## src/rtl/hazard_pkg.sv

```systemverilog
// Shared types and constants for the pipeline hazard controller:
// control FSM states, operand-forward select codes and the default load encoding.
package hazard_pkg;

    typedef enum logic [1:0] {
        RUN      = 2'b00,
        MEM_WAIT = 2'b01,
        ERR      = 2'b10
    } hz_state_t;

    localparam logic [1:0] FWD_RF = 2'b00;
    localparam logic [1:0] FWD_W  = 2'b01;
    localparam logic [1:0] FWD_M  = 2'b10;

    localparam logic [1:0] RESULT_LOAD_DEF = 2'b01;

endpackage

```

## src/rtl/hazard_fwd_unit.sv

```systemverilog
// Operand forwarding select for one ALU source.
// The youngest producer (M) wins over W; register x0 is never forwarded.
module hazard_fwd_unit
    import hazard_pkg::*;
(
    input  logic [4:0] rs,
    input  logic [4:0] rd_m,
    input  logic       reg_write_m,
    input  logic [4:0] rd_w,
    input  logic       reg_write_w,
    output logic [1:0] fwd
);

    // Priority select between the M and W results
    always_comb begin
        fwd = FWD_RF;
        if (reg_write_m && (rd_m != 5'd0) && (rd_m == rs)) begin
            fwd = FWD_M;
        end else if (reg_write_w && (rd_w != 5'd0) && (rd_w == rs)) begin
            fwd = FWD_W;
        end else begin
            fwd = FWD_RF;
        end
    end

endmodule

```

## src/rtl/hazard_ctrl.sv

```systemverilog
// Pipeline hazard controller: forwarding, load-use and redirect bubbles, memory-wait
// stalls with a sticky timeout. Optional perf counters under HAZARD_PERF_CNT_EN.
module hazard_ctrl
    import hazard_pkg::*;
#(
    parameter int         WAIT_W      = 4,
    parameter logic [1:0] RESULT_LOAD = RESULT_LOAD_DEF
) (
    input  logic       clk,
    input  logic       n_rst,
    input  logic [4:0] Rs1D,
    input  logic [4:0] Rs2D,
    input  logic [4:0] Rs1E,
    input  logic [4:0] Rs2E,
    input  logic [4:0] RdE,
    input  logic [4:0] RdM,
    input  logic [4:0] RdW,
    input  logic       RegWriteM,
    input  logic       RegWriteW,
    input  logic [1:0] ResultSrcE,
    input  logic       PCSrcE,
    input  logic       MemReqM,
    input  logic       MemReadyM,
    output logic       StallF,
    output logic       StallD,
    output logic       StallE,
    output logic       StallM,
    output logic       FlushD,
    output logic       FlushE,
    output logic       FlushW,
    output logic [1:0] ForwardAE,
    output logic [1:0] ForwardBE,
    output logic       TimeoutErr
`ifdef HAZARD_PERF_CNT_EN
    ,
    output logic [31:0] StallCnt,
    output logic [31:0] FlushCnt
`endif
);

    localparam logic [WAIT_W-1:0] WAIT_ONE  = {{(WAIT_W-1){1'b0}}, 1'b1};
    localparam logic [WAIT_W-1:0] WAIT_MAX  = {WAIT_W{1'b1}};
    localparam logic [WAIT_W-1:0] WAIT_LAST = WAIT_MAX - WAIT_ONE;

    hz_state_t         state_r;
    hz_state_t         state_next_s;
    logic [WAIT_W-1:0] wait_cnt_r;
    logic [WAIT_W-1:0] wait_cnt_next_s;
    logic              timeout_r;
    logic              mem_pending_s;
    logic              mem_stall_s;
    logic              load_use_s;
    logic              redirect_s;

    hazard_fwd_unit u_fwd_a (
        .rs          (Rs1E),
        .rd_m        (RdM),
        .reg_write_m (RegWriteM),
        .rd_w        (RdW),
        .reg_write_w (RegWriteW),
        .fwd         (ForwardAE)
    );

    hazard_fwd_unit u_fwd_b (
        .rs          (Rs2E),
        .rd_m        (RdM),
        .reg_write_m (RegWriteM),
        .rd_w        (RdW),
        .reg_write_w (RegWriteW),
        .fwd         (ForwardBE)
    );

    assign mem_pending_s = MemReqM && !MemReadyM;
    assign load_use_s    = (ResultSrcE == RESULT_LOAD) && (RdE != 5'd0) &&
                           ((RdE == Rs1D) || (RdE == Rs2D));

    // Next state; the timeout fires on the edge where the counter reaches its maximum
    always_comb begin
        state_next_s    = state_r;
        wait_cnt_next_s = wait_cnt_r;
        case (state_r)
            RUN: begin
                if (mem_pending_s) begin
                    state_next_s    = MEM_WAIT;
                    wait_cnt_next_s = {WAIT_W{1'b0}};
                end else begin
                    state_next_s    = RUN;
                end
            end
            MEM_WAIT: begin
                if (!mem_pending_s) begin
                    state_next_s    = RUN;
                end else if (wait_cnt_r == WAIT_LAST) begin
                    state_next_s    = ERR;
                    wait_cnt_next_s = WAIT_MAX;
                end else begin
                    wait_cnt_next_s = wait_cnt_r + WAIT_ONE;
                end
            end
            ERR:     state_next_s = ERR;
            default: state_next_s = RUN;
        endcase
    end

    // State, wait counter and sticky timeout flag
    always_ff @(posedge clk or negedge n_rst) begin
        if (!n_rst) begin
            state_r    <= RUN;
            wait_cnt_r <= {WAIT_W{1'b0}};
            timeout_r  <= 1'b0;
        end else begin
            state_r    <= state_next_s;
            wait_cnt_r <= wait_cnt_next_s;
            timeout_r  <= timeout_r | (state_next_s == ERR);
        end
    end

    assign TimeoutErr = timeout_r;

    // Stall/flush outputs: ERR > memory stall > redirect > load-use
    always_comb begin
        StallF      = 1'b0;
        StallD      = 1'b0;
        StallE      = 1'b0;
        StallM      = 1'b0;
        FlushD      = 1'b0;
        FlushE      = 1'b0;
        FlushW      = 1'b0;
        mem_stall_s = 1'b0;
        redirect_s  = 1'b0;
        if (state_r == ERR) begin
            {StallF, StallD, StallE, StallM} = 4'b1111;
        end else if (mem_pending_s) begin
            mem_stall_s = 1'b1;
            {StallF, StallD, StallE, StallM} = 4'b1111;
            FlushW      = 1'b1;
        end else if (PCSrcE) begin
            redirect_s  = 1'b1;
            FlushD      = 1'b1;
            FlushE      = 1'b1;
        end else if (load_use_s) begin
            StallF      = 1'b1;
            StallD      = 1'b1;
            FlushE      = 1'b1;
        end else begin
            StallF      = 1'b0;
        end
    end

`ifdef HAZARD_PERF_CNT_EN
    logic [31:0] stall_cnt_r;
    logic [31:0] flush_cnt_r;

    // Free-running event counters, wrapping at 2^32
    always_ff @(posedge clk or negedge n_rst) begin
        if (!n_rst) begin
            stall_cnt_r <= 32'd0;
            flush_cnt_r <= 32'd0;
        end else begin
            if (StallF) begin
                stall_cnt_r <= stall_cnt_r + 32'd1;
            end
            if (redirect_s) begin
                flush_cnt_r <= flush_cnt_r + 32'd1;
            end
        end
    end

    assign StallCnt = stall_cnt_r;
    assign FlushCnt = flush_cnt_r;
`endif

endmodule

```

## config.mk

```make
export PLATFORM = asap7
export DESIGN_NAME = hazard_ctrl
export DESIGN_NICKNAME = d
export VERILOG_FILES = /design/src/rtl/hazard_pkg.sv /design/src/rtl/hazard_fwd_unit.sv /design/src/rtl/hazard_ctrl.sv
export SDC_FILE = /design/constraint.sdc
export NUM_CORES = 1
export LEC_CHECK = 0
export BUFFER_PORTS_ARGS = -buffer_cell BUFx2_ASAP7_75t_R
export CAP_MARGIN = 20
export CORE_MARGIN = 1.2
export CORE_UTILIZATION = 51
export CORNER = TC
export DETAILED_ROUTE_END_ITERATION = 12
export PLACE_DENSITY = 0.87
export SYNTH_ARGS = -nofsm -noshare
export SYNTH_HDL_FRONTEND = slang
export SYNTH_HIERARCHICAL = 1
export SYNTH_MINIMUM_KEEP_SIZE = 0
export SYNTH_SLANG_ARGS = --single-unit
```

## constraint.sdc

```tcl
# times in ps, capacitances in fF
create_clock -name clk -period 300 [get_ports clk]
set_input_delay 60 -clock clk [delete_from_list [all_inputs] [get_ports clk]]
set_output_delay 60 -clock clk [all_outputs]
set_load 10 [all_outputs]
```

==> results by group, run 1 <==
Status
  – Status: finished clean

Die
  – Die Height: 7.65 µm
  – FP Rows: 18
  – Total Die Area: 58.6 µm²
  – Initial Util: 0.558
  – CORE AREA: 25.2 µm²
  – Die width: about 7.7 µm
  – I/O pin count: 56

Layout
  – Fin area: 19.7 µm²
  – Most frequent cells in the layout: BUFx2, XNOR2x2, INVx1
  – Register Area: 2.65 µm²
  – Layout cell share with drive strength beyond 1: 0.607
  – Commonest non-fill, non-tap cell in the layout: BUFx2
  – Filler Cell Count: about 140
  – Final nets: 213
  – Antenna diode count: 0
  – Non-filler cells, final: just over 200
  – Area Overhead vs Synth: 40.1%
  – Multi-input logic area: 10.6 µm²

Timing
  – Worst-margin pin slew: 62.2 ps
  – Final period util: 0.971
  – Final setup viols: 0
  – Normalized max-slew margin: 0.806
  – Fmax: 3430 MHz
  – Tmin final: 291 ps
  – Fin. max-slew vios: 0
  – Worst Skew: between 3 and 4 ps
  – Count of final hold-check violations: 0

GRT
  – First-pass GRT wire length: 554 µm
  – Largest net degree at the start of global routing: 8
  – GRT overflow: 0
  – Vias in the first global route: between 1000 and 1500
  – Total GRT Usage: 0.0736

Critical path
  – CP arrival: 231 ps
  – Cells on worst reg2reg path: 4
  – Critical path capture point type: output pin
  – Critical path startpoint: state_r[1]
  – Worst setup path endpoint: FlushE
  – Reg2reg end: TimeoutErr
  – Critical R2R Launch: state_r[0]
  – Largest fanout on the critical path: 4
  – Setup slack, reg-to-reg: about 76 ps
  – CP Launch Type: register
  – CP Class: reg2out
  – Worst path required time: 240 ps

Drt
  – Total number of vias: 1214
  – Via density per instance: 5.95
  – Remaining DRCs: 0
  – Routed Antenna Nets: 0
  – DRT Pass-1 Iters: 2
  – Drt wl/cell: 1.70 µm
  – Final wirelength: 347 µm
  – Initial DRC Count: 21

CTS
  – Clk Latency, worst-skew pair: 37 ps
  – CTS Root Cell: BUFx2
  – CTS Buf Count: 3
  – Worst-case clock buffer depth: 2
  – CTS tree: built
  – Clock sinks: 7
  – # H-tree levels: 1
  – Clock slew at reported path FFs: roughly 17 ps

Synth
  – Register area share after synthesis: 0.189
  – Asr flop ratio synth: 1.00
  – Synthesis Warnings: 34
  – Library cells used by synthesis: 26
  – Synth Flop Type: DFFASRHQNx1
  – Post-Syn Instances: about 100
  – Mapped Avg Cell Area: 0.135 µm²
  – Synthesized area: 14.1 µm²
  – Synthesis-stage register bit count: 7

Power
  – Power Dens Cells: roughly 4400 nW/µm²
  – Leak: approximately 16 nW
  – Maximum VDD drop: 3.24 mV

Place
  – Post-placement cell count: between 150 and 200
  – Hpwl dp: 313 µm
  – PortBufs: 55
  – GP Congestion: 0.504
  – DP Area: 19.2 µm²

Min path
  – Min-delay worst type: in2async

Run
  – Max-cap violations: 0
## cell families (layout without fill, tap and decap cells)
family	after synthesis	after routing	synth area share
xor+xnor	26	26	0.303
buf+inv	15	73	0.0570
other cells	1	7	0.00311
flops	7	7	0.189
simple gates	37	37	0.313
compound gates	18	18	0.136
## report_power, final
group          total, mW  switching, mW  internal, mW
logic             0.0408         0.0175        0.0233
clock network     0.0237         0.0103        0.0134
registers         0.0222       0.000680        0.0215
total             0.0868         0.0285        0.0583
## registers in the layout, summed over array words and instances (netlist names)
| register | count |
|---|---|
| state_r | 2 |
| TimeoutErr | 1 |
| wait_cnt_r | 4 |
## how the worst min path moves through the flow
| stage | start | to | slack, ps | depth (start not counted) |
|---|---|---|---|---|
| 3_3_place_gp | n_rst | TimeoutErr | 59 | 1 |
| 6_report | n_rst | TimeoutErr | 16 | 1 |
| 5_1_grt | n_rst | TimeoutErr | 15 | 1 |
| 2_1_floorplan | n_rst | TimeoutErr | 39 | 0 |
| 3_5_place_dp | n_rst | TimeoutErr | 59 | 1 |
| 4_1_cts | n_rst | TimeoutErr | 16 | 1 |
## final cells by class
type                       instances  area share
timing repair buffer              56       0.209
multi-input combinational         81       0.539
clock buffer                       4      0.0148
tap                               36      0.0533
sequential                         7       0.135
tie                                7      0.0155
inverter                          13      0.0333
## synthesized netlist by cell type (4+ instances only)
| library cell | instances | area, µm² |
|---|---|---|
| INVx2 | 4 | 0.233 |
| OR4x1 | 5 | 0.510 |
| XNOR2x1 | 6 | 1.05 |
| OAI21x1 | 4 | 0.467 |
| DFFASRHQNx1 | 7 | 2.65 |
| OA21x2 | 4 | 0.408 |
| NAND2x1 | 7 | 0.612 |
| INVx1 | 8 | 0.350 |
| AND3x1 | 4 | 0.350 |
| AND2x2 | 4 | 0.350 |
| XNOR2x2 | 20 | 3.21 |
| AO21x1 | 6 | 0.525 |
| AND5x2 | 4 | 1.17 |
## stage by stage
step                setup WS (ps)  hold WS [ps]  total power [mW]  setup TNS, ps   util
detailed placement           12.1          59.4            0.0634              0  0.764
floorplan                   0.563          38.8            0.0460              0      -
global route               -0.130          15.1            0.0898         -0.130  0.782
CTS                          3.52          16.3            0.0870              0  0.780
global placement             14.9          58.8            0.0627              0  0.764
finish                       8.58          16.2            0.0868              0  0.782
## metal layers
metal / part of all wire / track usage / wire, µm
M6: 0 / 0 / 0
M7: 0 / 0 / 0
M4: 0.086 / 0.0254 / 30
M5: 0.12 / 0.0578 / 41
M2: 0.30 / 0.129 / 103
M3: 0.50 / 0.150 / 172
## critical path, stage by stage, from the launching register on
cell and delay, ps:
DFFASRHQNx1 67, INVx2 18, NAND2x2 20, OA21x2 31
INVx2 12, AOI21x1 13, BUFx3 31
## what timing repair did
| item | in CTS | in global routing |
|---|---|---|
| resized for setup | 1 | 2 |
| setup buffers | 1 | 0 |
| endpoints found under the setup margin | 1 | 2 |
| gates cloned | 0 | 0 |
| hold buffers | 0 | 0 |
No activity file was read; power rests on OpenSTA's default activity.
==> run 2: changes to the inputs <==
- CELL_PAD_IN_SITES_DETAIL_PLACEMENT: unset -> 0
- CELL_PAD_IN_SITES_GLOBAL_PLACEMENT: unset -> 1
- CORE_UTILIZATION: 51 -> 38
- PLACE_DENSITY: 0.87 -> unset
- PLACE_DENSITY_LB_ADDON: unset -> 0.1
==> results by group, run 2 (synthesized netlist as in run 1, its figures left out) <==
Die
  – FP Rows: 21
  – Total Die Area: 72.0 µm²
  – Die width: 8.48 µm
  – Die Height: 8.48 µm
  – CORE AREA: 34.0 µm²
  – I/O pin count: 56
  – Initial Util: 0.414

Power
  – Leak: 16.1 nW
  – Clock share of power: 0.273
  – Comb pwr share: 0.468
  – Power Dens Cells: 4290 nW/µm²
  – Power Total: between 0.08 and 0.09 mW
  – Switch share: 0.321
  – Maximum VDD drop: between 1 and 1.5 mV
  – Sequential power share: 0.259
  – Int Pwr: 0.0582 mW
  – Psw: roughly 0.028 mW

CTS
  – CTS tree: built
  – Clk Latency, worst-skew pair: 38 ps
  – Clock slew at reported path FFs: 15 ps
  – Worst-case clock buffer depth: 2
  – Hold buffers post-CTS: 0
  – CTS Root Cell: BUFx2
  – Clock sinks: 7
  – # H-tree levels: 1
  – CTS Buf Count: 3

Drt
  – Routed Antenna Nets: 0
  – Wire length on M4: 41 µm
  – Via density per instance: 5.60
  – Drt wl/cell: 1.46 µm
  – DRT Pass-1 Iters: 3
  – Final wirelength: 308 µm
  – Remaining DRCs: 0
  – Wl on M2: 97 µm
  – M3 Wirelength: 126 µm
  – Total number of vias: ~1200
  – Initial DRC Count: 18

Place
  – PortBufs: 55
  – Hpwl dp: 291 µm
  – GP Congestion: 0.497

Critical path
  – Crit path cell chain: BUFx2 -> OR4x1 -> AO21x1 -> AND5x2 -> NOR2x2 -> BUFx2
  – CP delay by family, top: simple AND/OR/NAND/NOR gates
  – Worst path required time: roughly 240 ps
  – CP Class: in2out
  – Largest fanout on the critical path: 4
  – Critical path capture point type: output pin
  – Reg2reg end: TimeoutErr
  – Most frequent CP cell: BUFx2
  – Setup slack, reg-to-reg: 79 ps
  – CP bufs+invs: 2
  – Critical-path top delay cell: OR4x1
  – Cells on worst reg2reg path: 4
  – CP arrival: 226 ps
  – CP max stage delay: 39 ps
  – Critical R2R Launch: state_r[0]
  – CP Launch Type: input port

Timing
  – Tmin final: 286 ps
  – Worst-margin pin slew: 63.9 ps
  – RSZ-0062 raised after global routing: no
  – Normalized max-slew margin: 0.800
  – Setup TNS after final layout: 0 ps
  – Count of final hold-check violations: 0
  – Fin. max-slew vios: 0
  – Fmax: 3490 MHz
  – Final setup viols: 0
  – Worst Skew: 1.82 ps
  – Final period util: 0.954

Layout
  – Antenna diode count: 0
  – Area Overhead vs Synth: 42.2%
  – Commonest non-fill, non-tap cell in the layout: BUFx2
  – Layout cell share with drive strength beyond 1: 0.609
  – Final Util: 0.589
  – Most frequent cells in the layout: BUFx2, XNOR2x2, INVx1
  – Max reg flops: 4
  – Biggest register: wait_cnt_r
  – Final nets: 214

Run
  – Max-cap violations: 0

GRT
  – First-pass GRT wire length: just over 500 µm
  – Total GRT Usage: 0.0552
  – GRT overflow: 0
  – Vias in the first global route: 1250
  – Largest net degree at the start of global routing: 8

Min path
  – Min-delay worst type: in2async

Status
  – Status: finished clean
[run 2: through the flow]
step,cells,setup WS (ps),hold WS (ps),area (µm²)
floorplan,110,0.563,38.8,14.4
global placement,205,15.1,58.8,19.4
detailed placement,205,13.3,58.8,19.4
CTS,210,1.84,17.2,19.8
global route,211,5.66,15.1,20.0
finish,211,13.8,16.5,20.0
[run 2: repair_timing]
item | in CTS | in global routing
pin swaps | 0 | 0
gates resized for setup | 1 | 3
setup buffers | 1 | 1
setup endpoints to repair | 2 | 4
[run 2: power groups by stage]
stage | Combinational, mW | Sequential (mW) | Clock (mW)
finish | 0.0401 | 0.0222 | 0.0235
detailed placement | 0.0404 | 0.0227 | 0
global route | 0.0421 | 0.0223 | 0.0251
global placement | 0.0401 | 0.0227 | 0
CTS | 0.0405 | 0.0222 | 0.0236
floorplan | 0.0233 | 0.0226 | 0
[run 2: layout make-up]
class,count,area [µm²]
fillers,183,14.0
multi-input cells,81,10.6
repair buffers,57,4.24
flip-flops and latches,7,2.65
well taps,42,1.22
inverters,13,0.656
tie cells,7,0.306
clock buffers,4,0.292
[run 2: worst max path at each step]
| stage | startpoint | endpoint | slack (ps) | depth (start not counted) |
|---|---|---|---|---|
| after detailed placement | RdM[0] | ForwardBE[0] | 13 | 6 |
| after global routing | state_r[1] | FlushE | 6 | 6 |
| final | RdM[0] | ForwardBE[0] | 14 | 6 |
| after floorplan | RdE[0] | StallF | 0.6 | 5 |
| after CTS | state_r[1] | FlushD | 2 | 5 |
| after global placement | RdM[0] | ForwardAE[0] | 15 | 6 |
[run 2: per-layer routing]
| metal | global-route usage | share of wire | vias up |
|---|---|---|---|
| M6 | 0 | 0 | 0 |
| M2 | 0.0996 | 0.31 | 587 |
| M3 | 0.0999 | 0.41 | 82 |
| M4 | 0.0320 | 0.13 | 39 |
| M5 | 0.0444 | 0.14 | 0 |
| M7 | 0 | 0 | - |
| M1 | - | - | 473 |
==> run 3: changes to the inputs <==
- CORE_ASPECT_RATIO: unset -> 0.7
==> results by group, run 3 (synthesized netlist as in run 1, its figures left out) <==
Layout
  – Antenna diode count: 0
  – Non-filler cells, final: 204
  – Area Overhead vs Synth: 40.3%
  – Final Util: 0.566
  – Final nets: between 200 and 250
  – Commonest non-fill, non-tap cell in the layout: BUFx2
  – Filler Cell Count: roughly 180
  – Max reg flops: 4
  – Layout cell share with drive strength beyond 1: 0.607
  – Most frequent cells in the layout: BUFx2, XNOR2x2, INVx1
  – Biggest register: wait_cnt_r

Drt
  – Remaining DRCs: 0
  – DRT Pass-1 Iters: 3
  – Routed Antenna Nets: 0
  – Via density per instance: 5.68
  – Drt wl/cell: 1.54 µm
  – Total number of vias: 1159
  – Initial DRC Count: 2
  – Final wirelength: between 300 and 400 µm

Critical path
  – CP Launch Type: register
  – CP max stage delay: 66 ps
  – Most frequent CP cell: INVx2
  – CP Depth: 6
  – Critical-path top delay cell: DFFASRHQNx1
  – CP delay by family, top: flip-flops
  – CP arrival: 231 ps
  – Critical path capture point type: output pin
  – Cells on worst reg2reg path: 4
  – CP Class: reg2out
  – CP bufs+invs: 3
  – Crit path cell chain: INVx2 -> NAND2x2 -> OA21x2 -> INVx2 -> AOI21x1 -> BUFx4f
  – Largest fanout on the critical path: 4
  – Worst path required time: 240 ps

Power
  – Int Pwr: just under 0.06 mW
  – Clock share of power: 0.274
  – Power Dens Cells: 4370 nW/µm²
  – Switch share: 0.325
  – Maximum VDD drop: ~1.4 mV
  – Comb pwr share: 0.468
  – Sequential power share: 0.258
  – Leak: 15.9 nW
  – Psw: 0.0280 mW
  – Power Total: 0.0862 mW

CTS
  – Clk Latency, worst-skew pair: 37 ps
  – Clock sinks: 7
  – CTS Buf Count: 3
  – # H-tree levels: 1
  – CTS tree: built
  – Worst-case clock buffer depth: 2
  – Clock slew at reported path FFs: 15 ps
  – Hold buffers post-CTS: 0
  – CTS Root Cell: BUFx2

Timing
  – Worst setup margin: approximately 9.1 ps
  – Count of final hold-check violations: 0
  – Worst-margin pin slew: slightly above 60 ps
  – Final period util: 0.970
  – Fmax: between 3000 and 4000 MHz
  – Worst Skew: 1.98 ps
  – Normalized max-slew margin: 0.807
  – Setup TNS after final layout: 0 ps
  – Tmin final: 291 ps
  – Final setup viols: 0
  – Fin. max-slew vios: 0

GRT
  – Vias in the first global route: 1238
  – First-pass GRT wire length: between 500 and 600 µm
  – GRT overflow: 0
  – Largest net degree at the start of global routing: 8
  – Total GRT Usage: 0.0557

Die
  – CORE AREA: 34.9 µm²
  – Initial Util: 0.403
  – Die Height: 7.49 µm
  – Total Die Area: 72.4 µm²
  – I/O pin count: 56
  – FP Rows: 18
  – Die width: 9.67 µm

Place
  – GP Congestion: 0.546
  – Dpl ws: 13.0 ps
  – Hpwl dp: about 290 µm
  – Post-placement cell count: 200
  – PortBufs: 55

Run
  – Max-cap violations: 0

Min path
  – Min-delay worst type: in2async

Status
  – Status: finished clean
-- run 3: final timing paths --
kind	startpoint	end	slack (ps)
max in group asynchronous	n_rst	wait_cnt_r[0]	270
worst min register to register	wait_cnt_r[2]	wait_cnt_r[2]	68
worst max-delay path	state_r[1]	FlushE	9
min in group clk	MemReadyM	wait_cnt_r[2]	64
worst min-delay path	n_rst	TimeoutErr	17
worst max register to register	state_r[0]	TimeoutErr	75
-- run 3: stage by stage --
stage,instance area (µm²),hold slack (ps)
floorplan,14.4,38.8
global placement,19.3,59.3
detailed placement,19.3,59.4
CTS,19.6,17.6
global route,19.7,16.2
finish,19.7,17.2
-- run 3: area by class of cell --
type | count | area [µm²] | area share
Multi-Input combinational cell | 81 | 10.6 | 0.538
Clock buffer | 4 | 0.292 | 0.0148
Sequential cell | 7 | 2.65 | 0.134
Tap cell | 36 | 1.05 | 0.0532
Timing Repair Buffer | 56 | 4.16 | 0.210
Inverter | 13 | 0.656 | 0.0332
Tie cell | 7 | 0.306 | 0.0155
-- run 3: power by group through the flow --
stage / combinational (mW) / sequential (mW) / clock (mW)
global placement: 0.0401 / 0.0227 / 0
detailed placement: 0.0406 / 0.0227 / 0
floorplan: 0.0233 / 0.0226 / 0
finish: 0.0404 / 0.0222 / 0.0236
global route: 0.0424 / 0.0223 / 0.0250
CTS: 0.0406 / 0.0222 / 0.0238
-- run 3: timing repair --
action | CTS | global route
pin swaps | 0 | 0
setup buffers | 0 | 0
endpoints found under the setup margin | 1 | 4
resized for setup | 1 | 3
-- run 3: layer usage --
metal	wire, µm	global-route usage	share of wire
M2	116	0.124	0.37
M3	114	0.0837	0.36
M4	48	0.0384	0.15
M5	34	0.0341	0.11
M6	0	0	0
M7	0	0	0
